[config.mk]
export PLATFORM = asap7
export DESIGN_NAME = imem_loader
export DESIGN_NICKNAME = d
export VERILOG_FILES = /design/src/rtl/imem_loader_pkg.sv /design/src/rtl/imem_loader_byte_word_assembler.sv /design/src/rtl/imem_loader.sv
export SDC_FILE = /design/constraint.sdc
export NUM_CORES = 1
export LEC_CHECK = 0
export BUFFER_PORTS_ARGS = -buffer_cell BUFx2_ASAP7_75t_R
export CAP_MARGIN = 20
export CORE_ASPECT_RATIO = 2
export CORE_MARGIN = 1
export CORE_UTILIZATION = 56
export CORNER = TC
export CTS_CLUSTER_SIZE = 16
export DETAILED_ROUTE_END_ITERATION = 8
export GPL_TIMING_DRIVEN = 0
export PLACE_DENSITY = 0.83
export REMOVE_ABC_BUFFERS = 1
export SLEW_MARGIN = 0
export SYNTH_ARGS = -nofsm -noshare
export SYNTH_HDL_FRONTEND = slang
export SYNTH_SLANG_ARGS = --single-unit
[constraint.sdc]
# times in ps, capacitances in fF
create_clock -name clk -period 440 [get_ports clk]
set_input_delay 44 -clock clk [delete_from_list [all_inputs] [get_ports clk]]
set_output_delay 44 -clock clk [all_outputs]
set_load 1 [all_outputs]
[src/rtl/imem_loader_pkg.sv]
// Shared definitions for the instruction-memory loader.
//   - state encoding for the frame parser FSM
//   - default frame sync marker
//   - width of the LEN (word count) field
package imem_loader_pkg;

  localparam int LEN_WIDTH = 16;

  localparam logic [7:0] SYNC_BYTE_DEFAULT = 8'hA5;

  typedef logic [2:0] state_t;

  localparam logic [2:0] ST_IDLE = 3'd0;
  localparam logic [2:0] ST_LEN0 = 3'd1;
  localparam logic [2:0] ST_LEN1 = 3'd2;
  localparam logic [2:0] ST_DATA = 3'd3;
  localparam logic [2:0] ST_CSUM = 3'd4;
  localparam logic [2:0] ST_DONE = 3'd5;
  localparam logic [2:0] ST_ERR  = 3'd6;

  // True while a frame is being received (after the sync byte, before the verdict).
  function automatic logic is_busy_state(input logic [2:0] st);
    return (st == ST_LEN0) || (st == ST_LEN1) || (st == ST_DATA) || (st == ST_CSUM);
  endfunction

endpackage

[src/rtl/imem_loader_byte_word_assembler.sv]
// Little-endian byte-to-word assembler, shared by the data and checksum phases.
// Ports:
//   clk, rst    - clock and synchronous active-high reset
//   clear       - synchronous restart of the byte counter and shift register
//   byte_in     - incoming byte, byte_valid qualifies it
//   word        - assembled word including the byte currently presented
//   word_valid  - high in the cycle the 4th byte of a word is presented
module byte_word_assembler (
  input  logic        clk,
  input  logic        rst,
  input  logic        clear,
  input  logic [7:0]  byte_in,
  input  logic        byte_valid,
  output logic [31:0] word,
  output logic        word_valid
);

  logic [1:0]  cnt_r;
  logic [31:0] shift_r;

  // New bytes enter at the top and shift down, so after four bytes byte k
  // sits at bits 8k+7:8k.
  assign word       = {byte_in, shift_r[31:8]};
  assign word_valid = byte_valid && (cnt_r == 2'd3);

  // Byte counter and shift register.
  always_ff @(posedge clk) begin
    if (rst) begin
      cnt_r   <= 2'd0;
      shift_r <= 32'd0;
    end else if (clear) begin
      cnt_r   <= 2'd0;
      shift_r <= 32'd0;
    end else if (byte_valid) begin
      cnt_r   <= cnt_r + 2'd1;
      shift_r <= word;
    end
  end

endmodule

[src/rtl/imem_loader.sv]
// Instruction-memory loader: parses a framed byte stream
// (SYNC, LEN_LO, LEN_HI, LEN little-endian words, 32-bit checksum) and writes
// the words into the IROM write port, holding the CPU in reset until the
// checksum has been verified.
// Ports:
//   clk, rst                   - clock, synchronous active-high reset
//   s_data, s_valid, s_ready   - byte stream (transfer on s_valid && s_ready)
//   start                      - re-arm pulse, honoured only in DONE/ERR
//   mem_we, mem_addr, mem_wdata- IROM write port (one-cycle strobe)
//   cpu_rst_n                  - CPU reset, released only after a verified load
//   busy, done, err            - loader status
module imem_loader
  import imem_loader_pkg::*;
#(
  parameter int         ADDR_WIDTH = 14,
  parameter logic [7:0] SYNC_BYTE  = SYNC_BYTE_DEFAULT
) (
  input  logic                  clk,
  input  logic                  rst,
  input  logic [7:0]            s_data,
  input  logic                  s_valid,
  output logic                  s_ready,
  input  logic                  start,
  output logic                  mem_we,
  output logic [ADDR_WIDTH-1:0] mem_addr,
  output logic [31:0]           mem_wdata,
  output logic                  cpu_rst_n,
  output logic                  busy,
  output logic                  done,
  output logic                  err
);

  // One extra bit so a full-depth load counts to 2**ADDR_WIDTH without wrapping.
  localparam int CNT_W = ADDR_WIDTH + 1;

  state_t                 state_r;
  state_t                 state_next_s;
  logic [CNT_W-1:0]       word_idx_r;
  logic [LEN_WIDTH-1:0]   len_r;
  logic [7:0]             len_lo_r;
  logic [31:0]            csum_r;

  logic                   xfer_s;
  logic                   rearm_s;
  logic [LEN_WIDTH-1:0]   len_full_s;
  logic                   oversize_s;
  logic                   last_word_s;
  logic                   asm_valid_s;
  logic                   asm_clear_s;
  logic [31:0]            asm_word_s;
  logic                   asm_word_valid_s;

  assign xfer_s      = s_valid && s_ready;
  assign rearm_s     = ((state_r == ST_DONE) || (state_r == ST_ERR)) && start;
  assign len_full_s  = {s_data, len_lo_r};
  assign oversize_s  = 32'(len_full_s) > (32'd1 << ADDR_WIDTH);
  assign last_word_s = (32'(word_idx_r) + 32'd1) == 32'(len_r);
  assign asm_valid_s = xfer_s && ((state_r == ST_DATA) || (state_r == ST_CSUM));
  assign asm_clear_s = rearm_s || ((state_r == ST_IDLE) && xfer_s);

  byte_word_assembler u_asm (
    .clk        (clk),
    .rst        (rst),
    .clear      (asm_clear_s),
    .byte_in    (s_data),
    .byte_valid (asm_valid_s),
    .word       (asm_word_s),
    .word_valid (asm_word_valid_s)
  );

  // Next-state logic of the frame parser.
  always_comb begin
    state_next_s = state_r;
    case (state_r)
      ST_IDLE: begin
        if (xfer_s && (s_data == SYNC_BYTE)) state_next_s = ST_LEN0;
        else                                 state_next_s = ST_IDLE;
      end
      ST_LEN0: begin
        if (xfer_s) state_next_s = ST_LEN1;
        else        state_next_s = ST_LEN0;
      end
      ST_LEN1: begin
        if (!xfer_s)                          state_next_s = ST_LEN1;
        else if (oversize_s)                  state_next_s = ST_ERR;
        else if (len_full_s == 16'd0)         state_next_s = ST_CSUM;
        else                                  state_next_s = ST_DATA;
      end
      ST_DATA: begin
        if (asm_word_valid_s && last_word_s) state_next_s = ST_CSUM;
        else                                 state_next_s = ST_DATA;
      end
      ST_CSUM: begin
        if (!asm_word_valid_s)               state_next_s = ST_CSUM;
        else if (asm_word_s == csum_r)       state_next_s = ST_DONE;
        else                                 state_next_s = ST_ERR;
      end
      ST_DONE, ST_ERR: begin
        if (start) state_next_s = ST_IDLE;
        else       state_next_s = state_r;
      end
      default: state_next_s = ST_IDLE;
    endcase
  end

  // State, counters, write port and status outputs. Status is registered from
  // the next state so it changes in the same cycle the state does.
  always_ff @(posedge clk) begin
    if (rst) begin
      state_r    <= ST_IDLE;
      word_idx_r <= '0;
      len_r      <= '0;
      len_lo_r   <= 8'd0;
      csum_r     <= 32'd0;
      s_ready    <= 1'b1;
      mem_we     <= 1'b0;
      mem_addr   <= '0;
      mem_wdata  <= 32'd0;
      cpu_rst_n  <= 1'b0;
      busy       <= 1'b0;
      done       <= 1'b0;
      err        <= 1'b0;
    end else begin
      state_r   <= state_next_s;
      s_ready   <= !((state_next_s == ST_DONE) || (state_next_s == ST_ERR));
      busy      <= is_busy_state(state_next_s);
      done      <= (state_next_s == ST_DONE);
      err       <= (state_next_s == ST_ERR);
      cpu_rst_n <= (state_next_s == ST_DONE);
      mem_we    <= (state_r == ST_DATA) && asm_word_valid_s;

      if (rearm_s || ((state_r == ST_IDLE) && (state_next_s == ST_LEN0))) begin
        word_idx_r <= '0;
        csum_r     <= 32'd0;
        len_r      <= '0;
        mem_addr   <= '0;
        mem_wdata  <= 32'd0;
      end else if ((state_r == ST_DATA) && asm_word_valid_s) begin
        mem_addr   <= word_idx_r[ADDR_WIDTH-1:0];
        mem_wdata  <= asm_word_s;
        word_idx_r <= word_idx_r + {{(CNT_W-1){1'b0}}, 1'b1};
        csum_r     <= csum_r + asm_word_s;
      end else if ((state_r == ST_LEN1) && xfer_s) begin
        len_r <= len_full_s;
      end else begin
        len_r <= len_r;
      end

      if ((state_r == ST_LEN0) && xfer_s) len_lo_r <= s_data;
      else                                len_lo_r <= len_lo_r;
    end
  end

endmodule

[asap7_excerpts/config.mk]
# From asap7/config.mk (excerpt)
# The design's config.mk overrides what is set with ?=.
export DONT_USE_CELLS          = *x1p*_ASAP7* *xp*_ASAP7*
export DONT_USE_CELLS          += SDF* ICG*
export PLACE_DENSITY ?= 0.60
export MIN_ROUTING_LAYER       ?= M2
export MIN_CLK_ROUTING_LAYER   ?= M4
export MAX_ROUTING_LAYER       ?= M7
[asap7_excerpts/tech.lef]
# From asap7/lef/asap7_tech_1x_201209.lef (excerpt)
LAYER M1
  TYPE ROUTING ;
  DIRECTION VERTICAL ;
  PITCH 0.036 ;
  WIDTH 0.018 ;
END M1
LAYER M2
  TYPE ROUTING ;
  DIRECTION HORIZONTAL ;
  WIDTH 0.018 ;
  PITCH 0.045 0.036 ;
END M2
LAYER M3
  TYPE ROUTING ;
  DIRECTION VERTICAL ;
  PITCH 0.036 ;
  WIDTH 0.018 ;
END M3
LAYER M4
  TYPE ROUTING ;
  DIRECTION HORIZONTAL ;
  PITCH 0.048 ;
  WIDTH 0.024 ;
END M4
LAYER M5
  TYPE ROUTING ;
  DIRECTION VERTICAL ;
  PITCH 0.048 ;
  WIDTH 0.024 ;
END M5
LAYER M6
  TYPE ROUTING ;
  DIRECTION HORIZONTAL ;
  PITCH 0.064 ;
  WIDTH 0.032 ;
END M6
LAYER M7
  TYPE ROUTING ;
  DIRECTION VERTICAL ;
  PITCH 0.064 ;
  WIDTH 0.032 ;
  TYPE ROUTING ;
  DIRECTION VERTICAL ;
END M7
# From asap7/lef/asap7sc7p5t_28_R_1x_220121a.lef (excerpt)
SITE asap7sc7p5t
  CLASS CORE ;
  SIZE 0.054 BY 0.270 ;
END asap7sc7p5t
[asap7_excerpts/setRC.tcl]
# From asap7/setRC.tcl (excerpt)
# Resistance in kohm and capacitance in fF, per um of wire. Final timing uses extracted values instead.
set_layer_rc -layer M2 -resistance 4.62311E-02 -capacitance 1.84542E-01
set_layer_rc -layer M3 -resistance 3.63251E-02 -capacitance 1.53955E-01
set_layer_rc -layer M4 -resistance 2.03083E-02 -capacitance 1.89434E-01
set_layer_rc -layer M5 -resistance 1.93005E-02 -capacitance 1.71593E-01
set_layer_rc -layer M6 -resistance 1.18619E-02 -capacitance 1.76146E-01
set_layer_rc -layer M7 -resistance 1.25311E-02 -capacitance 1.47030E-01
set_wire_rc -signal -resistance 3.23151E-02 -capacitance 1.73323E-01
set_wire_rc -clock -resistance 5.13971E-02 -capacitance 1.44549E-01
[asap7_excerpts/cells.lib]
/* Excerpt of the cell library that the flow read, with its values unchanged. Cells: for some kinds
   of gate, the type with the most instances after synthesis of the first run. Some cells of the
   worst setup path after layout of the first run are included. Delay tables are given for some arcs
   of that path, cut to the rows and columns near its slews and loads. Where several tables fit an
   arc's edges, the slowest sets its delay; tables that set no delay on this path are left out. All
   files have the units and conditions of the first. Other cells, attributes and tables are omitted.
   */
/* asap7/lib/NLDM/asap7sc7p5t_INVBUF_RVT_TT_nldm_220122.lib.gz */
library (asap7sc7p5t_INVBUF_RVT_TT_nldm_211120) {
  delay_model : table_lookup;
  capacitive_load_unit (1,ff);
  leakage_power_unit : "1pW";
  time_unit : "1ps";
  voltage_unit : "1V";
  input_threshold_pct_fall : 50;
  input_threshold_pct_rise : 50;
  nom_temperature : 25;
  nom_voltage : 0.7;
  output_threshold_pct_fall : 50;
  output_threshold_pct_rise : 50;
  slew_lower_threshold_pct_fall : 10;
  slew_lower_threshold_pct_rise : 10;
  slew_upper_threshold_pct_fall : 90;
  slew_upper_threshold_pct_rise : 90;
  operating_conditions (PVT_0P7V_25C) {
    process : 1;
    temperature : 25;
    voltage : 0.7;
  }
  lu_table_template (delay_template_7x7_x1) {
    variable_1 : input_net_transition;
    variable_2 : total_output_net_capacitance;
  }
  cell (BUFx2_ASAP7_75t_R) {
    area : 0.0729;
    leakage_power () {
      value : 136.426;
    }
    pin (Y) {
      direction : output;
      function : "A";
    }
    pin (A) {
      direction : input;
      capacitance : 0.534279;
    }
  }
  cell (BUFx6f_ASAP7_75t_R) {
    area : 0.1458;
    pin (Y) {
      direction : output;
      function : "A";
      timing () {
        related_pin : "A";
        timing_sense : positive_unate;
        timing_type : combinational;
        cell_fall (delay_template_7x7_x1) {
          index_1 ("20, 40, 80");
          index_2 ("2.88, 5.76");
          values ( \
            "21.2604, 23.4789", \
            "27.2737, 29.6023", \
            "35.5785, 38.1133" \
          );
        }
      }
    }
    pin (A) {
      direction : input;
      capacitance : 1.20287;
    }
  }
  cell (INVx1_ASAP7_75t_R) {
    area : 0.04374;
    leakage_power () {
      value : 51.1588;
    }
    pin (Y) {
      direction : output;
      function : "!A";
    }
    pin (A) {
      direction : input;
      capacitance : 0.619928;
    }
  }
}
/* asap7/lib/NLDM/asap7sc7p5t_OA_RVT_TT_nldm_211120.lib.gz */
library (asap7sc7p5t_OA_RVT_TT_nldm_211120) {
  cell (OA211x2_ASAP7_75t_R) {
    area : 0.11664;
    leakage_power () {
      value : 158.446;
    }
    pin (Y) {
      direction : output;
      function : "(A1 * B * C) + (A2 * B * C)";
    }
    pin (A1) {
      direction : input;
      capacitance : 0.488092;
    }
    pin (A2) {
      direction : input;
      capacitance : 0.516908;
    }
    pin (B) {
      direction : input;
      capacitance : 0.393812;
    }
    pin (C) {
      direction : input;
      capacitance : 0.404454;
    }
  }
}
/* asap7/lib/NLDM/asap7sc7p5t_SEQ_RVT_TT_nldm_220123.lib */
library (asap7sc7p5t_SEQ_RVT_TT_nldm_220123) {
  cell (DFFHQNx1_ASAP7_75t_R) {
    area : 0.2916;
    leakage_power () {
      value : 229.737;
    }
    pin (QN) {
      direction : output;
      function : "IQN";
    }
    pin (CLK) {
      direction : input;
      capacitance : 0.474736;
    }
    pin (D) {
      direction : input;
      capacitance : 0.558822;
    }
    ff (IQN,IQNN) {
      clocked_on : "CLK";
      next_state : "!D";
    }
  }
}
/* asap7/lib/NLDM/asap7sc7p5t_SIMPLE_RVT_TT_nldm_211120.lib.gz */
library (asap7sc7p5t_SIMPLE_RVT_TT_nldm_211120) {
  lu_table_template (delay_template_7x7_x1) {
    variable_1 : input_net_transition;
    variable_2 : total_output_net_capacitance;
  }
  cell (AND3x1_ASAP7_75t_R) {
    area : 0.08748;
    pin (Y) {
      direction : output;
      function : "(A * B * C)";
      timing () {
        related_pin : "B";
        timing_sense : positive_unate;
        timing_type : combinational;
        cell_fall (delay_template_7x7_x1) {
          index_1 ("5, 10");
          index_2 ("0.72, 1.44, 2.88");
          values ( \
            "14.5214, 17.1845, 22.0656", \
            "16.3601, 19.0343, 23.9222" \
          );
        }
      }
    }
    pin (A) {
      direction : input;
      capacitance : 0.589755;
    }
    pin (B) {
      direction : input;
      capacitance : 0.553015;
    }
    pin (C) {
      direction : input;
      capacitance : 0.55229;
    }
  }
  cell (NAND2x1_ASAP7_75t_R) {
    area : 0.08748;
    leakage_power () {
      value : 91.2355;
    }
    pin (Y) {
      direction : output;
      function : "(!A) + (!B)";
    }
    pin (A) {
      direction : input;
      capacitance : 0.990183;
    }
    pin (B) {
      direction : input;
      capacitance : 0.990331;
    }
  }
  cell (OR4x2_ASAP7_75t_R) {
    area : 0.11664;
    pin (Y) {
      direction : output;
      function : "(A) + (B) + (C) + (D)";
      timing () {
        related_pin : "B";
        timing_sense : positive_unate;
        timing_type : combinational;
        cell_fall (delay_template_7x7_x1) {
          index_1 ("20, 40");
          index_2 ("5.76, 11.52, 23.04");
          values ( \
            "58.4394, 70.4482, 91.1228", \
            "63.1759, 75.1788, 95.8553" \
          );
        }
      }
    }
    pin (A) {
      direction : input;
      capacitance : 0.594252;
    }
    pin (B) {
      direction : input;
      capacitance : 0.551577;
    }
    pin (C) {
      direction : input;
      capacitance : 0.548324;
    }
    pin (D) {
      direction : input;
      capacitance : 0.565738;
    }
  }
  cell (XOR2x2_ASAP7_75t_R) {
    area : 0.16038;
    pin (Y) {
      direction : output;
      function : "(A * !B) + (!A * B)";
      timing () {
        related_pin : "A";
        timing_sense : negative_unate;
        timing_type : combinational;
        when : "B";
        cell_rise (delay_template_7x7_x1) {
          index_1 ("10, 20");
          index_2 ("1.44, 2.88");
          values ( \
            "33.7981, 37.603", \
            "37.0541, 40.8184" \
          );
        }
      }
    }
    pin (A) {
      direction : input;
      capacitance : 0.920837;
    }
    pin (B) {
      direction : input;
      capacitance : 0.972031;
    }
  }
}
## Word-level counts from Yosys, hierarchy flattened

Index checks and enable logic that the tools add are counted.

- Bits in registers: 159
- Bits in latches: 0
- RAM bits: 0
- Memory bits (read-only): 0
- Output and inout bits: 52
- Memories kept: 0

- $add $sub $neg: 4
- Multipliers: 0
- Div/mod/pow operators: 0
- $lt $le $gt $ge: 1
- Equality and inequality tests: 16
- Shifts and indexed selects: 0
- Muxes and demuxes: 10
- Bitwise logic cells: 1
- Reduce and logical (&&, ||, !) cells: 26

Operators by type and width:

| kind | count |
|---|---|
| $add A32 B32 Y32 | 1 |
| $eq A32 B32 Y1 | 1 |
| $eq A3 B3 Y1 const B | 6 |
| $pmux W3 S6 | 1 |
| $add A15 B1 Y16 const B | 1 |
| $eq A16 B16 Y1 | 1 |
| $gt A16 B15 Y1 const B | 1 |
| $logic_not A16 Y1 | 1 |
| $add A15 B1 Y15 const B | 1 |
| $mux W3 | 5 |
| $eq A3 B2 Y1 const B | 4 |
| $logic_and A1 B1 Y1 | 11 |
| $eq A8 B8 Y1 const B | 1 |
| $logic_or A1 B1 Y1 | 8 |
| $eq A3 B1 Y1 const B | 2 |
| $mux W2 | 3 |
| $reduce_or A2 Y1 | 3 |
| $logic_not A3 Y1 | 1 |
| $add A2 B1 Y2 const B | 1 |
| $eq A2 B2 Y1 const B | 1 |
| $reduce_and A2 Y1 | 1 |
| $logic_not A1 Y1 | 1 |
| $mux W1 | 1 |
| $not A1 Y1 | 1 |

## Longest topological paths before layout

Gate-level depths: netlist of the first run.

- Depth after elaboration: 11
- Gate-level depth with buffers: 11

## Hierarchy

From an unflattened synthesis of the first run, not the netlist that was laid out.

- Cells, all modules: 1061
- Area, all modules: 132.809 µm²

By module, submodules not included:

| module | times used | cells an instance | area each (µm²) | sequential area each (µm²) |
|---|---|---|---|---|
| imem_loader | 1 | 938 | 116.669 | 36.450 |
| byte_word_assembler | 1 | 123 | 16.140 | 7.582 |

## Least setup slack after synthesis of the first run

Ideal clock, no wire load.

- Kind: register -> register
- Start point: register word_idx_r[2]
- End point: register busy
- Arrival: 436.0 ps
- Setup slack: -11.6 ps
- Stages on the path, launching flop included: 12
- Path buffers: 2
- Path through: DFFHQNx1 BUFx6f OR4x1 BUFx6f OR4x1 AND2x2 OR5x1 OR5x1 OR5x1 OA211x2 XOR2x2 AND2x4

- Cells in the longest elaborated chain, start to end: 9

RTL lines:

| what | RTL line | source |
|---|---|---|
| start, declared | imem_loader.sv:38 | `logic [CNT_W-1:0] word_idx_r;` |
| start signal, assigned | imem_loader.sv:141 | `word_idx_r <= word_idx_r + {{(CNT_W-1){1'b0}}, 1'b1};` |
| $add A15 B1 Y16 (*) | imem_loader.sv:57 | `assign last_word_s = (32'(word_idx_r) + 32'd1) == 32'(len_r);` |
| $eq A16 B16 Y1 (*) | imem_loader.sv:57 |  |
| $logic_and A1 B1 Y1 (*) | imem_loader.sv:90 | `if (asm_word_valid_s && last_word_s) state_next_s = ST_CSUM;` |
| $mux W3 (*) | imem_loader.sv:90 |  |
| $pmux W3 S6 (*) | imem_loader.sv:74 | `case (state_r)` |
| $eq A3 B1 Y1 / $eq A3 B2 Y1 (equally long branches) | imem_loader_pkg.sv:23 | `return (st == ST_LEN0) \|\| (st == ST_LEN1) \|\| (st == ST_DATA) \|\| (st == ST_CSUM);` |
| $logic_or A1 B1 Y1 (2 in a row) | imem_loader_pkg.sv:23 |  |
| $logic_or A1 B1 Y1 (*) | imem_loader_pkg.sv:23 |  |
| end signal, assigned | imem_loader.sv:126 | `busy <= is_busy_state(state_next_s);` |
| end, declared | imem_loader.sv:28 | `output logic busy,` |

Mark *: on every way between the ends. The rest lies on a longest branch, timed or not.
A chain may end at the register's enable or synchronous reset.

## Final worst setup path of the first run

Ends and elaborated chain as after synthesis.

## Use of the excerpt's cells after synthesis of the first run

Cells by type:

| library cell | count | area (µm²) |
|---|---|---|
| DFFHQNx1 | 151 | 44.032 |
| INVx1 | 129 | 5.642 |
| OA211x2 | 110 | 12.830 |
| NAND2x1 | 107 | 9.360 |
| BUFx2 | 74 | 5.395 |
| AND3x1 | 45 | 3.937 |
| XOR2x2 | 35 | 5.613 |
| BUFx6f | 2 | 0.292 |
| types not in the excerpt (29) | 393 | 44.513 |
| all cells | 1046 | 131.614 |

## Cell delays on the worst setup path of the routed design of the first run

Extracted parasitics: loads include the wires, and delays are computed at the effective capacitance, not at the whole load.

- Kind: register -> register
- Clock arrival at the launching flip-flop: 78.6 ps

Arc by arc:

| library cell | pins | transitions | input wire delay (ps) | input slew (ps) | fanout | load capacitance (fF) | arc delay (ps) |
|---|---|---|---|---|---|---|---|
| DFFHQNx2 | CLK -> QN | rise -> fall | 0.0 | 13.3 | 2 | 1.49 | 60.0 |
| OR4x2 | B -> Y | fall -> fall | 0.1 | 23.5 | 7 | 6.24 | 59.9 |
| OR3x2 | A -> Y | fall -> fall | 1.1 | 35.4 | 4 | 4.21 | 47.9 |
| BUFx6f | A -> Y | fall -> fall | 0.7 | 25.5 | 3 | 2.68 | 22.7 |
| AND3x1 | B -> Y | fall -> fall | 0.2 | 8.1 | 1 | 0.86 | 16.1 |
| OR2x2 | A -> Y | fall -> fall | 0.1 | 9.9 | 1 | 0.75 | 23.0 |
| OR5x1 | C -> Y | fall -> fall | 0.1 | 8.7 | 1 | 1.42 | 48.1 |
| OR5x1 | B -> Y | fall -> fall | 0.3 | 21.6 | 2 | 1.65 | 49.3 |
| OA211x2 | C -> Y | fall -> fall | 0.3 | 23.4 | 2 | 2.29 | 45.8 |
| XOR2x2 | A -> Y | fall -> rise | 0.2 | 18.6 | 1 | 1.12 | 35.7 |
| AND2x4 | B -> Y | rise -> rise | 0.1 | 11.5 | 1 | 0.61 | 17.8 |

- Arrival: 508.2 ps
- Required time: 504.8 ps
- Setup slack: -3.4 ps

==> results of run 1 <==
## per-stage QoR
stage | TNS, ps | total power [mW] | worst slack [ps]
6_report | -9.19 | 1.03 | -3.40
2_1_floorplan | -1470 | 0.438 | -122
3_3_place_gp | -15014 | 0.447 | -265
3_5_place_dp | -428 | 0.450 | -85.9
5_1_grt | -22.2 | 1.05 | -8.25
4_1_cts | 0 | 1.03 | 2.95
## final cells by class
class                           count  area share
Multi-Input combinational cell    692       0.513
Sequential cell                   151       0.295
Timing Repair Buffer               99      0.0646
Clock buffer                       28      0.0552
Inverter                          129      0.0380
Tap cell                          160      0.0313
Clock inverter                      4     0.00244
## layout by cell type, fill, tap and decap left out, types with 3 or more instances in the layout
cell,count
DFFHQNx1,149
INVx1,127
OA211x2,110
NAND2x1,107
BUFx2,69
OR3x1,61
XNOR2x2,47
AND3x1,45
AND2x2,39
XOR2x2,35
AO21x1,31
OAI21x1,29
OR2x2,28
MAJx2,26
BUFx16f,20
NOR2x1,18
OA21x2,18
BUFx3,15
AOI21x1,14
OR4x1,14
AND4x1,12
BUFx6f,9
OR5x1,8
AO221x1,7
BUFx10,6
BUFx24,5
NOR3x1,4
AOI211x1,4
NAND3x1,4
OR4x2,3
AO211x2,3
OR3x2,3
OA31x2,3
AND2x4,3
## worst paths after layout
path,slack (ps),cells past startpoint,end,startpoint
worst max-delay path,-3,10,busy,word_idx_r[2]
worst min-delay path,11,2,u_asm.shift_r[29],s_data[5]
worst max register to register,-3,10,busy,word_idx_r[2]
worst min register to register,72,2,mem_wdata[0],mem_wdata[0]
## power by group through the flow
stage,sequential [mW],combinational (mW),clock [mW]
6_report,0.412,0.0291,0.589
5_1_grt,0.411,0.0300,0.604
4_1_cts,0.412,0.0275,0.591
3_5_place_dp,0.423,0.0267,0
3_3_place_gp,0.423,0.0240,0
2_1_floorplan,0.423,0.0154,0
## kinds of logic (layout without fill, tap and decap cells)
| family | count (synthesis) | after routing |
|---|---|---|
| and+or+nand+nor | 351 | 353 |
| DFF | 151 | 151 |
| buffers and inverters | 205 | 260 |
| AOI/OAI and AO/OA | 230 | 230 |
| adders and majority gates | 27 | 27 |
| xor gates and xnor gates | 82 | 82 |
## state kept, by name (all words and copies together) (netlist names)
register	cells
mem_wdata	32
u_asm.shift_r	24
s_ready	1
word_idx_r	15
done	1
state_r	3
mem_we	1
len_r	16
len_lo_r	8
err	1
u_asm.cnt_r	2
busy	1
mem_addr	14
csum_r	32
## timing repair
| action | 4_1_cts | 5_1_grt |
|---|---|---|
| resized for setup | 11 | 2 |
| setup buffers | 13 | 5 |
| cloned | 2 | 1 |
| hold buffers | 3 | 0 |
| hold endpoints to repair | 3 | 0 |
| pin swaps | 5 | 6 |
| setup endpoints to repair | 24 | 5 |
## layer usage
metal  up-vias  track usage  wire (um)
M1        3644            -          -
M2        5122        0.236        964
M3         587        0.223       1370
M4          58       0.0256        268
M5           2       0.0210         46
M6           0            0          0
M7           -            0          0
==> impl_metrics.csv, run 1 <==
group,metric,value,unit
worst_setup_path,path_max_fanout,7,
placed_design,gp_congestion,0.568,
clock_tree,ctsRootBufferMaster,"BUFx8",
placed_design,placed_cells,1206,
synthesis,yosys_warnings,1,
sta,finalCritPeriodShare,1.01,
min_path,hp-class,"input port to flop",
routing,vias,9413,
grt,grt_pass1_vias,8566,
finish,stdcell_count,1263,
sta,final-hold-violation-count,0,
routing,ant_nets,0,
finish,regArea,44.1,um2
sta,relSlewSlack,0.388,
synthesis,synth_area_leader_cell,"DFFHQNx1",
worst_setup_path,path_common_cell,"OR5x1",
sta,hold_slack,11.3,ps
synthesis,synthAdderAreaFrac,0.0275,
synthesis,ys_seq_area_frac,0.335,
floorplan,initial_core_util,0.564,
synthesis,synthFlopType,"DFFHQNx1",
run,drv_cap,0,
synthesis,synth_top_area_share,0.335,
floorplan,fp.dieW,12.8,um
finish,final_cell_area,149,um2
synthesis,syn_area,132,um2
sta,rsz0062_at_grt,"yes",
clock_tree,clock_sinks,151,
placed_design,dp_hpwl,1800,um
synthesis,synth_cells,1046,
worst_setup_path,crit_arrival,508,ps
routing,route.detailed.drc,0,
sta,worst_slack,-3.40,ps
clock_tree,clk_latency,80,ps
synthesis,synth_compound_area_frac,0.207,
clock_tree,clk_path_buf_depth,2,
finish,multi_input_area,76.6,um2
clock_tree,cts.htree.levels,4,
placed_design,io_buffers,63,
finish,final_util,0.640,
synthesis,synth_area_per_cell,0.126,um2
worst_setup_path,cp_slowest_cell,"DFFHQNx2",
finish,diodes,0,
synthesis,synth.most_common_cell,"DFFHQNx1",
finish,n_fill_cell,1051,
grt,grt_pass1_wl,4190,um
synthesis,synth_comb_area_leader,"simple AND/OR/NAND/NOR gates",
floorplan,die_area,304,um2
floorplan,die_h,23.7,um
sta,max_freq,2260,MHz
worst_setup_path,cp_data_required_time,505,ps
pwr,peakVddDrop,0.00557,V
synthesis,synth.area.top_cells,"DFFHQNx1, OA211x2, NAND2x1",
routing,wirelength,2650,um
synthesis,yosys.area_share.simple,0.245,
floorplan,row_count,80,
synthesis,synth_xor_area_frac,0.0999,
pwr,seqPwrFrac,0.400,
synthesis,ys_seq_elements,151,
worst_setup_path,crit_path_end_kind,"flop",
floorplan,pin_count,64,
clock_tree,cts_tree,"built",
routing,wl_per_cell,2.10,um
sta,setup_viol_count_final,3,
pwr,p_sw,0.204,mW
outcome,status,"finished, violations left",
sta,worst_slew_pin_slew,196,ps
clock_tree,clkTransAtPathRegs,13,ps
pwr,p_per_area,6900,nW/um2
grt,grt_max_degree,34,
floorplan,core_area,233,um2
worst_setup_path,cp_top_family,"simple AND/OR/NAND/NOR gates",
worst_setup_path,max_stage_delay,60,ps
finish,layout-drive-gt1-share,0.416,
synthesis,synthArstFlopShare,0,
pwr,pwr-share-comb,0.028,
synthesis,ys_top_cells_by_count,"DFFHQNx1, INVx1, OA211x2",
worst_setup_path,crit_type,"flop to flop",
grt,grt-ovfl-total,0,
finish,area_growth_syn_to_layout,13.4,%
clock_tree,numCtsBuffers,17,
routing,drt-pass1-iter-count,4,
synthesis,synth_cell_types,37,
routing,drt_iter0_markers,217,
sta,skew,7.32,ps
sta,final_max_slew_viol_count,0,
worst_setup_path,start_kind,"flop",
sta,fin_crit,443,ps
worst_setup_path,path_cells,"OR4x2, OR3x2, BUFx6f, AND3x1, OR2x2, OR5x1, OR5x1, OA211x2, XOR2x2, AND2x4",
placed_design,post_dp_cell_area,138,um2
outcome,violations,"negative setup slack",
pwr,netSwitchingFraction,0.198,
pwr,p_leak,162,nW
grt,grt_use_total,0.105,
routing,via_per_inst,7.45,
pwr,p_int,0.826,mW
pwr,p_clk_frac,0.572,
finish,fin_nets,1103,
worst_setup_path,timing.critical_path.buf_inv,1,
Power figures use the tool's default switching activity.
==> run 2, diff against run 1 <==
- REMOVE_ABC_BUFFERS: 1 -> unset
==> impl_metrics.csv, run 2 (synthesized netlist as in run 1, its figures left out) <==
group,metric,value,unit
routing,route.detailed.drc,0,
worst_setup_path,cp_slowest_cell,"DFFHQNx1",
placed_design,io_buffers,56,
pwr,netSwitchingFraction,0.202,
sta,finalCritPeriodShare,1.02,
outcome,violations,"negative setup slack",
pwr,p_clk_frac,0.564,
pwr,p_per_area,6710,nW/um2
worst_setup_path,crit_arrival,513,ps
worst_setup_path,path_common_cell,"OR4x1",
worst_setup_path,start_kind,"flop",
clock_tree,ctsRootBufferMaster,"BUFx8",
routing,route.m3.wl,1540,um
routing,drt_iter0_markers,193,
grt,grt_max_degree,17,
routing,highest_layer,"M5",
grt,grt_pass1_wl,4490,um
pwr,seqPwrFrac,0.406,
routing,wl_per_cell,2.22,um
synthesis,syn-num-nets,1059,
routing,dr_wl_m4,319,um
floorplan,initial_core_util,0.564,
sta,skew,6.26,ps
floorplan,row_count,80,
placed_design,gp_congestion,0.568,
sta,final_max_slew_viol_count,0,
worst_setup_path,crit_type,"flop to flop",
worst_setup_path,path_max_fanout,4,
grt,grt_pass1_vias,8778,
min_path,holdPathStages,3,
finish,top_regs,"csum_r x32, mem_wdata x32, u_asm.shift_r x24",
worst_setup_path,reg2reg_to,"busy",
routing,via_per_inst,7.45,
clock_tree,numCtsBuffers,17,
finish,diodes,0,
clock_tree,clk_path_buf_depth,2,
pwr,peakVddDrop,0.00597,V
finish,layout-drive-gt1-share,0.437,
clock_tree,cts.htree.levels,4,
finish,n_fill_cell,1155,
routing,drt-pass1-iter-count,4,
clock_tree,clk_latency,79,ps
finish,mostFrequentLayoutCell,"DFFHQNx1",
floorplan,die_area,304,um2
worst_setup_path,cp_data_required_time,505,ps
sta,fin_crit,448,ps
floorplan,core_area,233,um2
routing,wirelength,2930,um
sta,worst_slack,-8.39,ps
floorplan,pin_count,64,
worst_setup_path,max_stage_delay,67,ps
run,drv_cap,0,
sta,setup_viol_count_final,1,
grt,grt-ovfl-total,0,
clock_tree,clock_sinks,151,
finish,fin_nets,1156,
grt,grt_use_total,0.116,
floorplan,fp.dieW,12.8,um
worst_setup_path,rrSetupSlack,-8,ps
sta,final-hold-violation-count,0,
finish,area_growth_syn_to_layout,14.4,%
clock_tree,clkTransAtPathRegs,13,ps
floorplan,die_h,23.7,um
routing,ant_nets,0,
sta,setup_tns,-8.39,ps
pwr,p_leak,162,nW
sta,worst_slew_pin_slew,82.3,ps
worst_setup_path,r2r_start,"word_idx_r[9]",
pwr,pwr-share-comb,0.029,
outcome,status,"finished, violations left",
min_path,hp-class,"input port to flop",
pwr,power,1.01,mW
routing,wl_m2,999,um
finish,final_util,0.646,
clock_tree,cts_tree,"built",
sta,relSlewSlack,0.743,
worst_setup_path,path_cells,"OR2x2, OR4x1, OR3x2, OR4x1, OA31x2, OR5x1, OA211x2, XOR2x2, AND2x4",
pwr,p_int,0.806,mW
sta,rsz0062_at_grt,"yes",
routing,vias,9809,
min_path,whs_endpoint,"state_r[2]",
pwr,p_sw,0.205,mW
placed_design,dp_hpwl,2150,um
worst_setup_path,crit_path_end_kind,"flop",
finish,final_cell_mix,"DFFHQNx1, BUFx2, INVx1",
worst_setup_path,r2r_cells,9,
min_path,min_from,"rst",
sta,max_freq,2230,MHz
## run 2: cell types whose count changed in the layout (fill, tap and decap cells not counted), moves of 4 or more
cell	delta
BUFx6f	-8
BUFx3	+6
BUFx16f	-4
BUFx2	+65
## run 2: metrics by stage
| step | hold slack [ps] | cells | instance area (um2) | worst slack [ps] |
|---|---|---|---|---|
| global placement | 65.4 | 1262 | 140 | -35.4 |
| global route | 2.32 | 1316 | 151 | -10.9 |
| finish | 2.75 | 1316 | 151 | -8.39 |
| floorplan | 63.4 | 1046 | 132 | -5.93 |
| detailed placement | 67.1 | 1262 | 140 | -36.8 |
| CTS | 1.75 | 1306 | 150 | -15.9 |
## run 2: worst max-delay path by stage
stage | depth (start not counted) | slack [ps] | startpoint | to
after floorplan | 10 | -6 | word_idx_r[1] | busy
after global placement | 10 | -35 | word_idx_r[1] | busy
after detailed placement | 10 | -37 | word_idx_r[1] | busy
after CTS | 11 | -16 | word_idx_r[2] | busy
after global routing | 10 | -11 | word_idx_r[3] | busy
final | 9 | -8 | word_idx_r[9] | busy
## run 2: routing by layer
layer  global-route usage  up-vias
M5                 0.0260        0
M2                  0.257     5363
M6                      0        0
M3                  0.252      651
M4                 0.0235       50
M7                      0        -
M1                      -     3745
## run 2: final cells by class
| class | count | area [um2] | share of cell area |
|---|---|---|---|
| Multi-Input combinational cell | 690 | 76.4 | 0.507 |
| Sequential cell | 151 | 44.0 | 0.292 |
| Clock buffer | 28 | 7.90 | 0.0525 |
| Timing Repair Buffer | 79 | 6.07 | 0.0403 |
| Inverter | 129 | 5.64 | 0.0375 |
| Buffer | 75 | 5.54 | 0.0368 |
| Tap cell | 160 | 4.67 | 0.0310 |
| Clock inverter | 4 | 0.394 | 0.00261 |
## run 2: what timing repair did
item | 4_1_cts | 5_1_grt
hold buffers | 2 | 0
endpoints found under the setup margin | 5 | 4
pin swaps | 11 | 9
setup buffers | 10 | 11
resized for setup | 1 | 1
endpoints found under the hold margin | 3 | 0
## run 2: critical path, delay by kind of cell, from the launching register on
kind | cells | cell delay [ps]
simple gates | 6 | 246
flops | 1 | 67
xor+xnor | 1 | 37
compound gates | 2 | 80
## run 2: power groups by stage
| stage | Clock [mW] | Combinational (mW) | Sequential, mW |
|---|---|---|---|
| after detailed placement | 0 | 0.0288 | 0.422 |
| final | 0.570 | 0.0295 | 0.411 |
| after global routing | 0.585 | 0.0306 | 0.410 |
| after floorplan | 0 | 0.0223 | 0.422 |
| after CTS | 0.571 | 0.0293 | 0.411 |
| after global placement | 0 | 0.0286 | 0.422 |
==> run 3, diff against run 2 <==
- SYNTH_HIERARCHICAL: unset -> 1
- SYNTH_MINIMUM_KEEP_SIZE: unset -> 0
- TNS_END_PERCENT: unset -> 1
==> impl_metrics.csv, run 3 <==
group,metric,value,unit
outcome,status,"finished, violations left",
outcome,violations,"negative setup slack",
routing,via_per_inst,7.26,
sta,hold_slack,3.97,ps
sta,skew,7.78,ps
routing,wirelength,3080,um
clock_tree,cts.htree.levels,4,
synthesis,synth_xor_area_frac,0.111,
synthesis,ys_top_cells_by_count,"DFFHQNx1, INVx1, OA211x2",
worst_setup_path,path_cells,"BUFx6f, OR5x1, BUFx6f, OR5x1, BUFx6f, OR3x1, AO21x1, AND5x2, AO31x2, OA211x2, NAND2x2, XNOR2x1, AND2x4",
synthesis,synth_cell_types,45,
routing,ant_nets,0,
finish,diodes,0,
sta,worst_slew_pin_slew,111,ps
finish,layout-drive-gt1-share,0.456,
finish,stdcell_count,1345,
pwr,p_leak,175,nW
finish,fin_nets,1185,
sta,worst_slack,-24.6,ps
floorplan,fp.dieW,12.9,um
pwr,p_sw,0.212,mW
grt,grt_use_total,0.122,
worst_setup_path,cp_slowest_cell,"OR5x1",
synthesis,ys_seq_area_frac,0.332,
synthesis,synth_cells,1061,
pwr,p_per_area,6680,nW/um2
worst_setup_path,cp_top_family,"simple AND/OR/NAND/NOR gates",
sta,max_freq,2150,MHz
clock_tree,numCtsBuffers,17,
grt,grt_pass1_wl,4610,um
floorplan,core_area,234,um2
sta,relSlewSlack,0.652,
routing,drt_iter0_markers,217,
pwr,seqPwrFrac,0.397,
worst_setup_path,cp_data_required_time,506,ps
worst_setup_path,r2r_start,"word_idx_r[1]",
pwr,pwr-share-comb,0.027,
sta,fin_crit,465,ps
worst_setup_path,path_common_cell,"BUFx6f",
grt,grt_max_degree,17,
clock_tree,cts_tree,"built",
routing,wl_per_cell,2.29,um
min_path,min_from,"s_data[1]",
floorplan,row_count,80,
sta,final-hold-violation-count,0,
finish,final_cell_mix,"DFFHQNx1, INVx1, OA211x2",
synthesis,ys_seq_elements,151,
clock_tree,cts_hold_buffers,0,
clock_tree,clk_latency,81,ps
finish,n_fill_cell,1189,
pwr,netSwitchingFraction,0.205,
synthesis,synthArstFlopShare,0,
sta,rsz0062_at_grt,"yes",
sta,finalCritPeriodShare,1.06,
sta,final_max_slew_viol_count,0,
synthesis,synthFlopType,"DFFHQNx1",
worst_setup_path,crit_start,"word_idx_r[1]",
synthesis,syn-num-nets,1074,
clock_tree,clkTransAtPathRegs,15,ps
routing,vias,9766,
synthesis,synth_top_area_share,0.332,
min_path,hp-class,"input port to flop",
placed_design,placed_cells,1284,
grt,grt_pass1_vias,9113,
synthesis,synth_comb_area_leader,"simple AND/OR/NAND/NOR gates",
worst_setup_path,crit_type,"flop to flop",
worst_setup_path,crit_path_end_kind,"flop",
clock_tree,clk_path_buf_depth,2,
routing,drt-pass1-iter-count,4,
pwr,p_clk_frac,0.576,
synthesis,synth.area.top_cells,"DFFHQNx1, OA211x2, XNOR2x2",
placed_design,io_buffers,63,
placed_design,gp_congestion,0.621,
floorplan,initial_core_util,0.566,
clock_tree,ctsRootBufferMaster,"BUFx8",
grt,grt-ovfl-total,0,
clock_tree,clock_sinks,151,
worst_setup_path,timing.critical_path.buf_inv,3,
worst_setup_path,max_stage_delay,57,ps
run,drv_cap,0,
floorplan,die_h,23.8,um
synthesis,syn_area,133,um2
sta,setup_viol_count_final,4,
synthesis,yosys.area_share.simple,0.236,
synthesis,synth_compound_area_frac,0.213,
synthesis,synth_area_leader_cell,"DFFHQNx1",
finish,area_growth_syn_to_layout,16.4,%
worst_setup_path,start_kind,"flop",
synthesis,synthAdderAreaFrac,0.0114,
pwr,peakVddDrop,0.00458,V
finish,regArea,44.0,um2
finish,top_regs,"csum_r x32, mem_wdata x32, u_asm/shift_r x24",
floorplan,die_area,306,um2
worst_setup_path,path_max_fanout,7,
finish,mostFrequentLayoutCell,"DFFHQNx1",
pwr,p_int,0.821,mW
synthesis,yosys_warnings,33,
floorplan,pin_count,64,
routing,route.detailed.drc,0,
worst_setup_path,crit_arrival,530,ps
finish,multi_input_area,76.4,um2
placed_design,dp_hpwl,2340,um
synthesis,synth_area_per_cell,0.125,um2
## run 3: changes by cell type after synthesis, sizes merged, moves of 9 or more
cell,change
XOR2,-12
INV,+23
AO22,+9
AND3,+9
OR2,+11
XNOR2,+22
MAJ,-16
OR3,-22
## run 3: repair_timing
action                     4_1_cts  5_1_grt
setup buffers                   12       18
setup endpoints to repair       95       50
gates resized for setup         23        5
pin swaps                        8       13
## run 3: power by group through the flow
stage,Combinational [mW],Sequential [mW],Clock (mW)
floorplan,0.0193,0.421,0
global placement,0.0274,0.421,0
detailed placement,0.0276,0.421,0
CTS,0.0277,0.410,0.597
global route,0.0289,0.409,0.610
finish,0.0281,0.410,0.595
## run 3: path summary, 6_finish.rpt
kind	end	slack (ps)	cells past startpoint
setup / recovery	busy	-25	13
hold / removal	len_lo_r[1]	4	2
setup reg to reg	busy	-25	13
hold reg to reg	mem_wdata[31]	64	1
## run 3: stage by stage
stage	util	setup WS [ps]	setup TNS, ps	power (mW)	area (um2)
finish	0.660	-24.6	-61.8	1.03	155
CTS	0.653	-36.3	-95.3	1.03	153
detailed placement	0.608	-94.5	-3184	0.449	142
global route	0.660	-29.6	-102	1.05	155
global placement	0.608	-93.2	-3029	0.449	142
floorplan	-	-48.7	-145	0.440	133
## run 3: kinds of logic after synthesis
logic type,after synthesis
AND/OR/NAND/NOR,343
XOR/XNOR,92
adder cells (fa/ha/maj),11
buffers and inverters,222
flip-flops,151
AO/OA/AOI/OAI,242
## run 3: layout make-up
type                       instances  share of cell area
clock buffer                      25              0.0519
inverter                         152              0.0450
sequential                       151               0.285
timing repair buffer              93              0.0467
clock inverter                     7             0.00566
tap                              160              0.0302
multi-input combinational        688               0.494
buffer                            69              0.0419
## run 3: worst reg2reg max path, stage delays in order (launching register included)
cell and delay [ps]:
DFFHQNx1 53, BUFx6f 22, OR5x1 47, BUFx6f 23, OR5x1 58, BUFx6f 27, OR3x1 35, AO21x1 27
AND5x2 29, AO31x2 24, OA211x2 44, NAND2x2 18, XNOR2x1 24, AND2x4 21
## run 3: per-layer routing
| layer | wire, um | track usage | up-vias |
|---|---|---|---|
| M3 | 1830 | 0.306 | 530 |
| M1 | - | - | 3790 |
| M5 | 146 | 0.0449 | 0 |
| M4 | 200 | 0.0248 | 93 |
| M6 | 0 | 0 | 0 |
| M7 | 0 | 0 | - |
| M2 | 904 | 0.204 | 5353 |
